===== src/rtl/dadda_pkg.sv =====
// Shared constants and types for the 16x16 Dadda multiplier datapath.
package dadda_pkg;

  localparam int PROD_W = 32;
  localparam int OPND_W = 16;

  typedef struct packed {
    logic [PROD_W-1:0] row_a;
    logic [PROD_W-1:0] row_b;
  } row_pair_t;

endpackage


===== src/rtl/fa.sv =====
// Full-adder cell composed of two half-adders.
module fa (
  input  logic a_i,
  input  logic b_i,
  input  logic ci_i,
  output logic s_o,
  output logic co_o
);

  logic s0;
  logic c0;
  logic c1;

  ha u_ha0 (.a_i(a_i), .b_i(b_i),  .s_o(s0),  .c_o(c0));
  ha u_ha1 (.a_i(s0),  .b_i(ci_i), .s_o(s_o), .c_o(c1));

  assign co_o = c0 | c1;

endmodule


===== src/rtl/ha.sv =====
// Half-adder cell.
module ha (
  input  logic a_i,
  input  logic b_i,
  output logic s_o,
  output logic c_o
);

  assign s_o = a_i ^ b_i;
  assign c_o = a_i & b_i;

endmodule


===== src/rtl/rca_slice.sv =====
// N-bit ripple-carry adder slice built from fa cells.
module rca_slice #(
  parameter int N = 16
) (
  input  logic [N-1:0] a_i,
  input  logic [N-1:0] b_i,
  input  logic         cin_i,
  output logic [N-1:0] s_o,
  output logic         cout_o
);

  logic [N:0] c;

  assign c[0] = cin_i;

  for (genvar i = 0; i < N; i++) begin : g_bit
    fa u_fa (
      .a_i (a_i[i]),
      .b_i (b_i[i]),
      .ci_i(c[i]),
      .s_o (s_o[i]),
      .co_o(c[i+1])
    );
  end

  assign cout_o = c[N];

endmodule


===== src/rtl/dadda_cpa_pipe.sv =====
// Two-stage carry-propagate adder closing the Dadda tree: low slice in stage 1,
// high slice plus low carry in stage 2, valid/ready on both sides.
module dadda_cpa_pipe
  import dadda_pkg::*;
#(
  parameter int WIDTH = PROD_W,
  parameter int SPLIT = OPND_W
) (
  input  logic             clk,
  input  logic             rst,
  input  logic [WIDTH-1:0] row_a,
  input  logic [WIDTH-1:0] row_b,
  input  logic             in_valid,
  output logic             in_ready,
  output logic [WIDTH-1:0] prod,
  output logic             cout,
  output logic             out_valid,
  input  logic             out_ready,
  output logic             ovf_sticky
);

  localparam int HI_W = WIDTH - SPLIT;

  // Handshake: a transfer happens on a side in any cycle where valid && ready
  // at the rising edge; valid never waits on ready and data holds while stalled.

  logic             s1_valid_q, s1_valid_d;
  logic [SPLIT-1:0] s1_lo_q,    s1_lo_d;
  logic             s1_c_q,     s1_c_d;
  logic [HI_W-1:0]  s1_ahi_q,   s1_ahi_d;
  logic [HI_W-1:0]  s1_bhi_q,   s1_bhi_d;

  logic             s2_valid_q, s2_valid_d;
  logic [WIDTH-1:0] prod_q,     prod_d;
  logic             cout_q,     cout_d;
  logic             ovf_q,      ovf_d;

  logic [SPLIT-1:0] lo_sum;
  logic             lo_c;
  logic [HI_W-1:0]  hi_sum;
  logic             hi_c;

  logic s2_adv;
  logic s1_load;
  logic s1_move;

  rca_slice #(.N(SPLIT)) u_lo (
    .a_i   (row_a[SPLIT-1:0]),
    .b_i   (row_b[SPLIT-1:0]),
    .cin_i (1'b0),
    .s_o   (lo_sum),
    .cout_o(lo_c)
  );

  rca_slice #(.N(HI_W)) u_hi (
    .a_i   (s1_ahi_q),
    .b_i   (s1_bhi_q),
    .cin_i (s1_c_q),
    .s_o   (hi_sum),
    .cout_o(hi_c)
  );

  assign s2_adv  = !s2_valid_q || out_ready;
  // Gated by rst so the upstream never sees a ready while reset is held.
  assign in_ready = !rst && (!s1_valid_q || s2_adv);
  assign s1_load = in_valid && in_ready;
  assign s1_move = s1_valid_q && s2_adv;

  always_comb begin
    s1_valid_d = s1_valid_q;
    s1_lo_d    = s1_lo_q;
    s1_c_d     = s1_c_q;
    s1_ahi_d   = s1_ahi_q;
    s1_bhi_d   = s1_bhi_q;
    s2_valid_d = s2_valid_q;
    prod_d     = prod_q;
    cout_d     = cout_q;
    ovf_d      = ovf_q;

    if (!s1_valid_q || s2_adv) begin
      s1_valid_d = s1_load;
    end
    if (s1_load) begin
      s1_lo_d  = lo_sum;
      s1_c_d   = lo_c;
      s1_ahi_d = row_a[WIDTH-1:SPLIT];
      s1_bhi_d = row_b[WIDTH-1:SPLIT];
    end

    if (s2_adv) begin
      s2_valid_d = s1_valid_q;
    end
    if (s1_move) begin
      prod_d = {hi_sum, s1_lo_q};
      cout_d = hi_c;
      ovf_d  = ovf_q | hi_c;
    end
  end

  always_ff @(posedge clk or posedge rst) begin
    if (rst) begin
      s1_valid_q <= 1'b0;
      s1_lo_q    <= '0;
      s1_c_q     <= 1'b0;
      s1_ahi_q   <= '0;
      s1_bhi_q   <= '0;
      s2_valid_q <= 1'b0;
      prod_q     <= '0;
      cout_q     <= 1'b0;
      ovf_q      <= 1'b0;
    end else begin
      s1_valid_q <= s1_valid_d;
      s1_lo_q    <= s1_lo_d;
      s1_c_q     <= s1_c_d;
      s1_ahi_q   <= s1_ahi_d;
      s1_bhi_q   <= s1_bhi_d;
      s2_valid_q <= s2_valid_d;
      prod_q     <= prod_d;
      cout_q     <= cout_d;
      ovf_q      <= ovf_d;
    end
  end

  assign out_valid  = s2_valid_q;
  assign prod       = prod_q;
  assign cout       = cout_q;
  assign ovf_sticky = ovf_q;

endmodule


===== config.mk =====
export PLATFORM = asap7
export DESIGN_NAME = dadda_cpa_pipe
export DESIGN_NICKNAME = d
export VERILOG_FILES = /design/src/rtl/dadda_pkg.sv /design/src/rtl/fa.sv /design/src/rtl/ha.sv /design/src/rtl/rca_slice.sv /design/src/rtl/dadda_cpa_pipe.sv
export SDC_FILE = /design/constraint.sdc
export NUM_CORES = 1
export LEC_CHECK = 0
export BUFFER_PORTS_ARGS = -buffer_cell BUFx2_ASAP7_75t_R
export CAP_MARGIN = 20
export CORE_MARGIN = 1.2
export CORE_UTILIZATION = 39
export CORNER = TC
export DETAILED_ROUTE_END_ITERATION = 8
export GPL_ROUTABILITY_DRIVEN = 0
export SLEW_MARGIN = 0
export SYNTH_ARGS = -nofsm -noshare
export SYNTH_HDL_FRONTEND = slang
export SYNTH_HIERARCHICAL = 1
export SYNTH_MINIMUM_KEEP_SIZE = 0
export SYNTH_SLANG_ARGS = --single-unit

===== constraint.sdc =====
# times in ps, capacitances in fF
create_clock -name clk -period 1010 [get_ports clk]
set_input_delay 101 -clock clk [delete_from_list [all_inputs] [get_ports clk]]
set_output_delay 101 -clock clk [all_outputs]
set_load 1 [all_outputs]

==> impl_metrics.env, run 1 <==
export IMPL_status="completed"
export IMPL_hold_viol_final=0
export IMPL_post_drt_wl_per_cell_um=1.84
export IMPL_skew_ps=5.50
export IMPL_yosysUniqueCellTypes=17
export IMPL_cts_setup_buffers=0
export IMPL_rsz0062_at_grt="false"
export IMPL_grt_pass1_wl_um=2470
export IMPL_ir_drop_mv=0.926
export IMPL_cp_max_fo=3
export IMPL_timing_rr_start="s1_ahi_q[0]"
export IMPL_fin_area_um2=91.8
export IMPL_post_drt_via_cell_ratio=6.25
export IMPL_slew_headroom_pct=12.7
export IMPL_netlist_area_leader_share_pct=41.3
export IMPL_pwr_share_comb_pct=47.2
export IMPL_fin_util_pct=47.3
export IMPL_cts_sinks=85
export IMPL_maxCapViolCount=0
export IMPL_drtIter0Drc=70
export IMPL_start_util_pct=40.2
export IMPL_overflow=0
export IMPL_finalPower_w=0.000372
export IMPL_yosysWarnings=130
export IMPL_p_leak_nw=63.3
export IMPL_p_clk_share_pct=15.8
export IMPL_drc=0
export IMPL_clk_latency_ps=66
export IMPL_synth_area_leader_cell="DFFASRHQNx1"
export IMPL_setup_viol=0
export IMPL_slowest_stage="DFFASRHQNx1"
export IMPL_ys_top_cells_by_count="INVx1, DFFASRHQNx1, OA21x2, AND2x2, XOR2x1"
export IMPL_placed_cell_area_um2=90.2
export IMPL_htree_num_levels=3
export IMPL_grt_pass1_vias=4923
export IMPL_worstPathRequired_ps=1069
export IMPL_fin_nets=777
export IMPL_place_hpwl_um=999
export IMPL_drive_above_1_share_pct=42.6
export IMPL_dieHeight_um=16.5
export IMPL_grt_use_total_pct=6.83
export IMPL_critPathCaptureType="register"
export IMPL_netlist_instances=536
export IMPL_cp_slowest_stage_delay_ps=58
export IMPL_root_buffer="BUFx4"
export IMPL_ys_top_cells_by_area="DFFASRHQNx1, XOR2x1, OA21x2"
export IMPL_p_int_w=0.000254
export IMPL_postRouteAntennaNets=0
export IMPL_cts_tree="built"
export IMPL_first_pass_iters=4
export IMPL_async_flop_share_pct=100
export IMPL_ctsLongestPathBuffers=2
export IMPL_switching_share_pct=31.7
export IMPL_cts_inserted_buffers=9
export IMPL_antenna_diode_count=0
export IMPL_critPathLaunchType="register"
export IMPL_num_rows=51
export IMPL_yosys_most_used_dff="DFFASRHQNx1"
export IMPL_via_count=5096
export IMPL_netlist_area_um2=78.0
export IMPL_io_buffers=103
export IMPL_worstMarginPinSlew_ps=279
export IMPL_die_w_um=16.5
export IMPL_pin_count=104
export IMPL_clkTransAtPathRegs_ps=28
export IMPL_grt_max_degree=56
export IMPL_cp_arrival_ps=965
export IMPL_hold_buffers=0
export IMPL_coreArea_um2=194
export IMPL_synth_seq_cells=85
export IMPL_yosysMostFrequentCell="INVx1"
export IMPL_report_final_slew_viol_count=0
export IMPL_hold_class="input port to register"
export IMPL_die_area_um2=274
export IMPL_ys_seq_area_share_pct=41.3
export IMPL_seq_power_share_pct=37.0
export IMPL_crit_type="register to register"
export IMPL_area_delta_synth_final_pct=17.7
export IMPL_fillers=1025
export IMPL_min_period_ps=907
export IMPL_crit_start="s1_ahi_q[0]"
export IMPL_max_clock_freq_mhz=1100
export IMPL_p_sw_w=0.000118
export IMPL_tns_ps=0
export IMPL_syn_area_per_cell_um2=0.146
export IMPL_min_delay_start="out_ready"
export IMPL_cts_resized=0
export IMPL_routed_wl_um=1500
export IMPL_p_per_area_mw_per_mm2=4060
export IMPL_final_period_utilization_pct=89.8
critical path: cells and delay by family, from the launching register on:
family	cells	cell delay, ps
and+or+nand+nor	33	770
DFF	1	58
xor gates and xnor gates	1	31
AOI/OAI and AO/OA	1	19
buffers and inverters	1	18
power by group through the flow:
stage	clock network (W)	registers (W)	logic (W)
floorplan	0	0.000140	0.000144
finish	0.0000590	0.000138	0.000176
CTS	0.0000605	0.000138	0.000177
global route	0.0000640	0.000139	0.000185
detailed placement	0	0.000141	0.000177
global placement	0	0.000141	0.000176
cell families after synthesis:
group                  share of synthesized area [%]
buffers and inverters                           7.90
AO/OA/AOI/OAI                                   11.1
AND/OR/NAND/NOR                                 25.2
other                                          0.112
flip-flops                                      41.3
XOR/XNOR                                        14.3
cell usage in the layout, fill, tap and decap left out, types with 2 or more instances in the layout:
cell type      n
OA21x2        82
BUFx2        104
BUFx3          4
INVx1         85
TIELOx1        2
TIEHIx1       85
AO21x1         2
BUFx4          9
OR4x1         49
INVx3          3
XOR2x1        64
DFFASRHQNx1   85
OR2x6         32
AND2x2        65
NOR2x1         2
INVx4          3
OR3x1         34
final timing paths:
check | depth (start not counted) | slack (ps) | endpoint
max in group asynchronous | 3 | 697 | s1_ahi_q[9]
min in group asynchronous | 2 | 150 | cout
max | 36 | 103 | cout
min reg2reg | 1 | 70 | out_valid
min | 2 | 48 | out_valid
max reg2reg | 36 | 103 | cout
registers in the layout, indices dropped and copies added, names as in the netlist:
| name | count |
|---|---|
| prod | 32 |
| s1_ahi_q | 16 |
| s1_bhi_q | 16 |
| s1_lo_q | 16 |
| cout | 1 |
| out_valid | 1 |
| ovf_sticky | 1 |
| s1_c_q | 1 |
| s1_valid_q | 1 |
final cells by class:
| cell class | count | area [um^2] | area share [%] |
|---|---|---|---|
| Tap cell | 102 | 2.97 | 3.24 |
| Timing Repair Buffer | 107 | 7.86 | 8.56 |
| Tie cell | 87 | 3.81 | 4.14 |
| Sequential cell | 85 | 32.2 | 35.1 |
| Multi-Input combinational cell | 333 | 39.6 | 43.1 |
| Inverter | 86 | 3.79 | 4.13 |
| Clock inverter | 5 | 0.408 | 0.445 |
| Clock buffer | 11 | 1.20 | 1.30 |
per-stage QoR:
| step | instances | setup slack [ps] | hold WS [ps] |
|---|---|---|---|
| after floorplan | 621 | 124 | 66.9 |
| after global placement | 800 | 95.6 | 69.7 |
| after detailed placement | 800 | 93.4 | 70.3 |
| after CTS | 816 | 102 | 45.4 |
| after global routing | 816 | 85.4 | 41.9 |
| final | 816 | 103 | 48.1 |
routing by layer:
metal / vias to the layer above / routed length (um) / global-route usage, %
M3: 277 / 691 / 12.7
M4: 53 / 142 / 2.51
M2: 2894 / 610 / 16.1
M6: 0 / 0 / 0
M5: 0 / 53 / 2.27
M1: 1872 / - / -
M7: - / 0 / 0
Power figures use the tool's default switching activity.
==> inputs of run 2 (changes only) <==
--- a/config.mk
+++ b/config.mk
@@ -7,9 +7,10 @@
 export LEC_CHECK = 0
 export BUFFER_PORTS_ARGS = -buffer_cell BUFx2_ASAP7_75t_R
 export CAP_MARGIN = 20
-export CORE_MARGIN = 1.2
+export CORE_MARGIN = 1
 export CORE_UTILIZATION = 39
 export CORNER = TC
+export CTS_BUF_LIST = BUFx16f_ASAP7_75t_R
 export DETAILED_ROUTE_END_ITERATION = 8
 export GPL_ROUTABILITY_DRIVEN = 0
 export SLEW_MARGIN = 0
==> impl_metrics.env, run 2 (same netlist as run 1, synthesis figures left out) <==
export IMPL_fin_cells=818
export IMPL_via_count=5121
export IMPL_worstPathRequired_ps=1051
export IMPL_final_common_cell="BUFx2"
export IMPL_pin_count=104
export IMPL_hold_depth=2
export IMPL_post_drt_wl_per_cell_um=1.85
export IMPL_critPathLaunchType="register"
export IMPL_drc=0
export IMPL_grt_use_total_pct=7.20
export IMPL_hold_viol_final=0
export IMPL_drtIter0Drc=116
export IMPL_htree_num_levels=3
export IMPL_slowest_stage="DFFASRHQNx1"
export IMPL_min_delay_start="ovf_sticky"
export IMPL_cts_tree="built"
export IMPL_cp_slowest_stage_delay_ps=53
export IMPL_switching_share_pct=29.8
export IMPL_worstMarginPinSlew_ps=289
export IMPL_grt_pass1_wl_um=2440
export IMPL_timing_rr_start="s1_bhi_q[0]"
export IMPL_status="completed"
export IMPL_skew_ps=3.71
export IMPL_coreArea_um2=198
export IMPL_tns_ps=0
export IMPL_cp_max_fo=3
export IMPL_clkTransAtPathRegs_ps=11
export IMPL_die_w_um=16.1
export IMPL_grt_pass1_vias=5062
export IMPL_die_area_um2=261
export IMPL_final_period_utilization_pct=89.6
export IMPL_first_pass_iters=3
export IMPL_p_per_area_mw_per_mm2=4500
export IMPL_cts_inserted_buffers=9
export IMPL_slew_headroom_pct=9.63
export IMPL_p_int_w=0.000296
export IMPL_fillers=1049
export IMPL_pwr_share_comb_pct=41.8
export IMPL_r2r_slack_ps=105
export IMPL_fin_area_um2=93.7
export IMPL_routed_wl_um=1510
export IMPL_cts_resized=0
export IMPL_maxCapViolCount=0
export IMPL_setup_viol=0
export IMPL_largest_register_ffs=32
export IMPL_placed_cell_area_um2=90.3
export IMPL_seq_power_share_pct=33.0
export IMPL_dp_cells=802
export IMPL_root_buffer="BUFx16f"
export IMPL_cts_setup_buffers=0
export IMPL_start_util_pct=39.4
export IMPL_report_final_slew_viol_count=0
export IMPL_max_clock_freq_mhz=1110
export IMPL_cts_sinks=85
export IMPL_area_delta_synth_final_pct=20.0
export IMPL_num_rows=52
export IMPL_ir_drop_mv=1.22
export IMPL_grt_max_degree=51
export IMPL_layout_common_cells="BUFx2, INVx1, DFFASRHQNx1, TIEHIx1, OA21x2"
export IMPL_hold_buffers=0
export IMPL_p_leak_nw=66.6
export IMPL_drive_above_1_share_pct=42.6
export IMPL_fin_nets=777
export IMPL_clk_latency_ps=48
export IMPL_p_sw_w=0.000126
export IMPL_rsz0062_at_grt="false"
export IMPL_antenna_diode_count=0
export IMPL_min_period_ps=905
export IMPL_finalPower_w=0.000422
export IMPL_p_clk_share_pct=25.2
export IMPL_critPathCaptureType="register"
export IMPL_io_buffers=103
export IMPL_post_drt_via_cell_ratio=6.26
export IMPL_crit_type="register to register"
export IMPL_r2r_end="cout"
export IMPL_worst_r2r_cell_count=36
export IMPL_ctsLongestPathBuffers=2
export IMPL_hold_class="register to register"
export IMPL_overflow=0
export IMPL_cp_arrival_ps=946
export IMPL_dieHeight_um=16.1
export IMPL_place_hpwl_um=1030
export IMPL_whs_endpoint="ovf_sticky"
export IMPL_postRouteAntennaNets=0
==> run 2: cell count changes in the layout (fill, tap and decap cells not counted) <==
cell	previous run	this run
BUFx2	104	103
BUFx4	9	0
INVx3	3	4
BUFx16f	0	9
BUFx10	1	0
INVx4	3	2
INVx2	0	2
==> run 2: power by group through the flow <==
stage                     registers, W  logic [W]  clock network (W)
after floorplan               0.000140   0.000144                  0
after global placement        0.000141   0.000176                  0
after detailed placement      0.000141   0.000177                  0
after CTS                     0.000139   0.000178           0.000108
after global routing          0.000140   0.000186           0.000111
final                         0.000139   0.000176           0.000106
==> run 2: worst max path at each step <==
stage,startpoint,end,slack (ps),cells after the start
floorplan,row_a[0],s1_c_q,124,34
CTS,s1_bhi_q[0],cout,106,36
finish,s1_bhi_q[0],cout,105,36
global route,s1_ahi_q[0],cout,86,36
detailed placement,row_a[0],s1_c_q,93,35
global placement,row_a[0],s1_c_q,95,35
==> run 2: layout make-up <==
cell class	count	area (um^2)	area share (%)
multi-input cells	333	39.6	42.2
flip-flops and latches	85	32.2	34.4
repair buffers	107	7.86	8.39
tie cells	87	3.81	4.06
inverters	86	3.79	4.05
well taps	104	3.03	3.24
clock buffers	9	2.89	3.08
clock inverters	7	0.510	0.545
==> run 2: metal layers <==
layer  wire (um)  GRT usage (%)
M6             0              0
M3           722           14.0
M4           142           2.49
M7             0              0
M2           585           16.4
M5            61           2.54
==> run 2: critical path: cells and delay by family (launching register included) <==
kind / cells / cell delay (ps)
flops: 1 / 53
simple gates: 33 / 772
compound gates: 1 / 19
xor+xnor: 1 / 31
buf+inv: 1 / 18
==> run 2: metrics by stage <==
stage	hold slack (ps)	worst slack, ps	utilization [%]
after CTS	68.3	106	47.3
after floorplan	66.9	124	-
after global routing	70.3	86.3	47.3
after detailed placement	71.5	92.7	45.6
final	70.7	105	47.3
after global placement	69.3	95.3	45.6
==> inputs of run 3 (changes only) <==
--- a/config.mk
+++ b/config.mk
@@ -8,7 +8,7 @@
 export BUFFER_PORTS_ARGS = -buffer_cell BUFx2_ASAP7_75t_R
 export CAP_MARGIN = 20
 export CORE_MARGIN = 1
-export CORE_UTILIZATION = 39
+export CORE_UTILIZATION = 30
 export CORNER = TC
 export CTS_BUF_LIST = BUFx16f_ASAP7_75t_R
 export DETAILED_ROUTE_END_ITERATION = 8
==> impl_metrics.env, run 3 (same netlist as run 1, synthesis figures left out) <==
export IMPL_status="completed"
export IMPL_max_clock_freq_mhz=1110
export IMPL_antenna_diode_count=0
export IMPL_dp_cells=817
export IMPL_cts_setup_buffers=0
export IMPL_wl_m4_um=156
export IMPL_place_hpwl_um=1060
export IMPL_cp_arrival_ps=944
export IMPL_fin_area_um2=94.3
export IMPL_layout_common_cells="BUFx2, DFFASRHQNx1, TIEHIx1"
export IMPL_drtIter0Drc=79
export IMPL_root_buffer="BUFx16f"
export IMPL_drt_m2_wl_um=631
export IMPL_pin_count=104
export IMPL_p_leak_nw=66.9
export IMPL_hold_viol_final=0
export IMPL_fin_nets=778
export IMPL_start_util_pct=30.4
export IMPL_cts_tree="built"
export IMPL_timing_rr_start="s1_bhi_q[0]"
export IMPL_grt_pass1_vias=4773
export IMPL_cts_inserted_buffers=9
export IMPL_top_layer="M5"
export IMPL_htree_num_levels=3
export IMPL_grt_max_degree=60
export IMPL_slew_headroom_pct=20.8
export IMPL_via_count=5020
export IMPL_ir_drop_mv=1.38
export IMPL_grt_use_total_pct=5.82
export IMPL_slowest_stage="DFFASRHQNx1"
export IMPL_fin_cells=833
export IMPL_r2r_end="cout"
export IMPL_die_w_um=18.1
export IMPL_r2r_slack_ps=108
export IMPL_post_drt_wl_per_cell_um=1.82
export IMPL_area_delta_synth_final_pct=20.8
export IMPL_cp_max_fo=3
export IMPL_final_common_cell="BUFx2"
export IMPL_layout_setup_ws_ps=108
export IMPL_crit_type="register to register"
export IMPL_die_area_um2=329
export IMPL_critPathLaunchType="register"
export IMPL_hold_buffers=0
export IMPL_rsz0062_at_grt="false"
export IMPL_coreArea_um2=256
export IMPL_report_final_slew_viol_count=0
export IMPL_cts_resized=0
export IMPL_min_period_ps=902
export IMPL_drc=0
export IMPL_skew_ps=4.57
export IMPL_p_per_area_mw_per_mm2=4490
export IMPL_largest_register_ffs=32
export IMPL_overflow=0
export IMPL_postRouteAntennaNets=0
export IMPL_routed_wl_um=1520
export IMPL_clk_latency_ps=49
export IMPL_final_period_utilization_pct=89.3
export IMPL_drive_above_1_share_pct=42.8
export IMPL_setup_viol=0
export IMPL_worstMarginPinSlew_ps=253
export IMPL_critPathCaptureType="register"
export IMPL_worstPathRequired_ps=1052
export IMPL_tns_ps=0
export IMPL_worst_r2r_cell_count=36
export IMPL_placed_cell_area_um2=90.8
export IMPL_wl_m3_um=688
export IMPL_maxCapViolCount=0
export IMPL_crit_start="s1_bhi_q[0]"
export IMPL_endpoint="cout"
export IMPL_grt_pass1_wl_um=2390
export IMPL_ctsLongestPathBuffers=2
export IMPL_first_pass_iters=3
export IMPL_dieHeight_um=18.1
export IMPL_hold_class="register to register"
export IMPL_io_buffers=103
export IMPL_post_drt_via_cell_ratio=6.03
export IMPL_pre_cts_ws_ps=91.7
export IMPL_num_rows=59
export IMPL_clkTransAtPathRegs_ps=13
export IMPL_cts_sinks=85
export IMPL_cp_slowest_stage_delay_ps=54
## run 3: area by class of cell
type	count	area, um^2
tie	87	3.81
timing repair buffer	108	7.95
clock buffer	9	2.89
inverter	86	3.81
multi-input combinational	333	39.6
clock inverter	7	0.612
tap	118	3.44
sequential	85	32.2
fill	1316	162
## run 3: where the power goes
part           leakage [nW]  switching [W]  total, W  internal [W]
Combinational          45.6      0.0000741  0.000175      0.000101
Clock                  5.32      0.0000448  0.000109     0.0000645
Sequential             16.1     0.00000790  0.000139      0.000131
Total                  66.9       0.000127  0.000424      0.000297
## run 3: worst min-delay path by stage
| stage | startpoint | slack, ps | cells after the start | end |
|---|---|---|---|---|
| 2_1_floorplan | out_valid | 67 | 1 | out_valid |
| 3_3_place_gp | ovf_sticky | 68 | 2 | ovf_sticky |
| 3_5_place_dp | ovf_sticky | 68 | 2 | ovf_sticky |
| 4_1_cts | out_ready | 65 | 2 | out_valid |
| 5_1_grt | out_ready | 67 | 2 | out_valid |
| 6_report | ovf_sticky | 67 | 2 | ovf_sticky |
## run 3: routing by layer
metal  track usage, %  up-vias
M6                  0        0
M5               1.48        0
M1                  -     1876
M4               2.76       60
M7                  0        -
M2               13.8     2821
M3               10.8      263
## run 3: through the flow
stage	total power, W	hold WS, ps	utilization [%]
floorplan	0.000285	66.9	-
global placement	0.000316	67.5	35.4
detailed placement	0.000317	68.2	35.4
CTS	0.000428	64.6	36.8
global route	0.000439	67.5	36.8
finish	0.000424	67.4	36.8
## run 3: critical path, delay by kind of cell (launching register included)
kind / cells / cell delay, ps
AND/OR/NAND/NOR: 33 / 770
flip-flops: 1 / 54
XOR/XNOR: 1 / 31
AO/OA/AOI/OAI: 1 / 18
buffers and inverters: 1 / 17
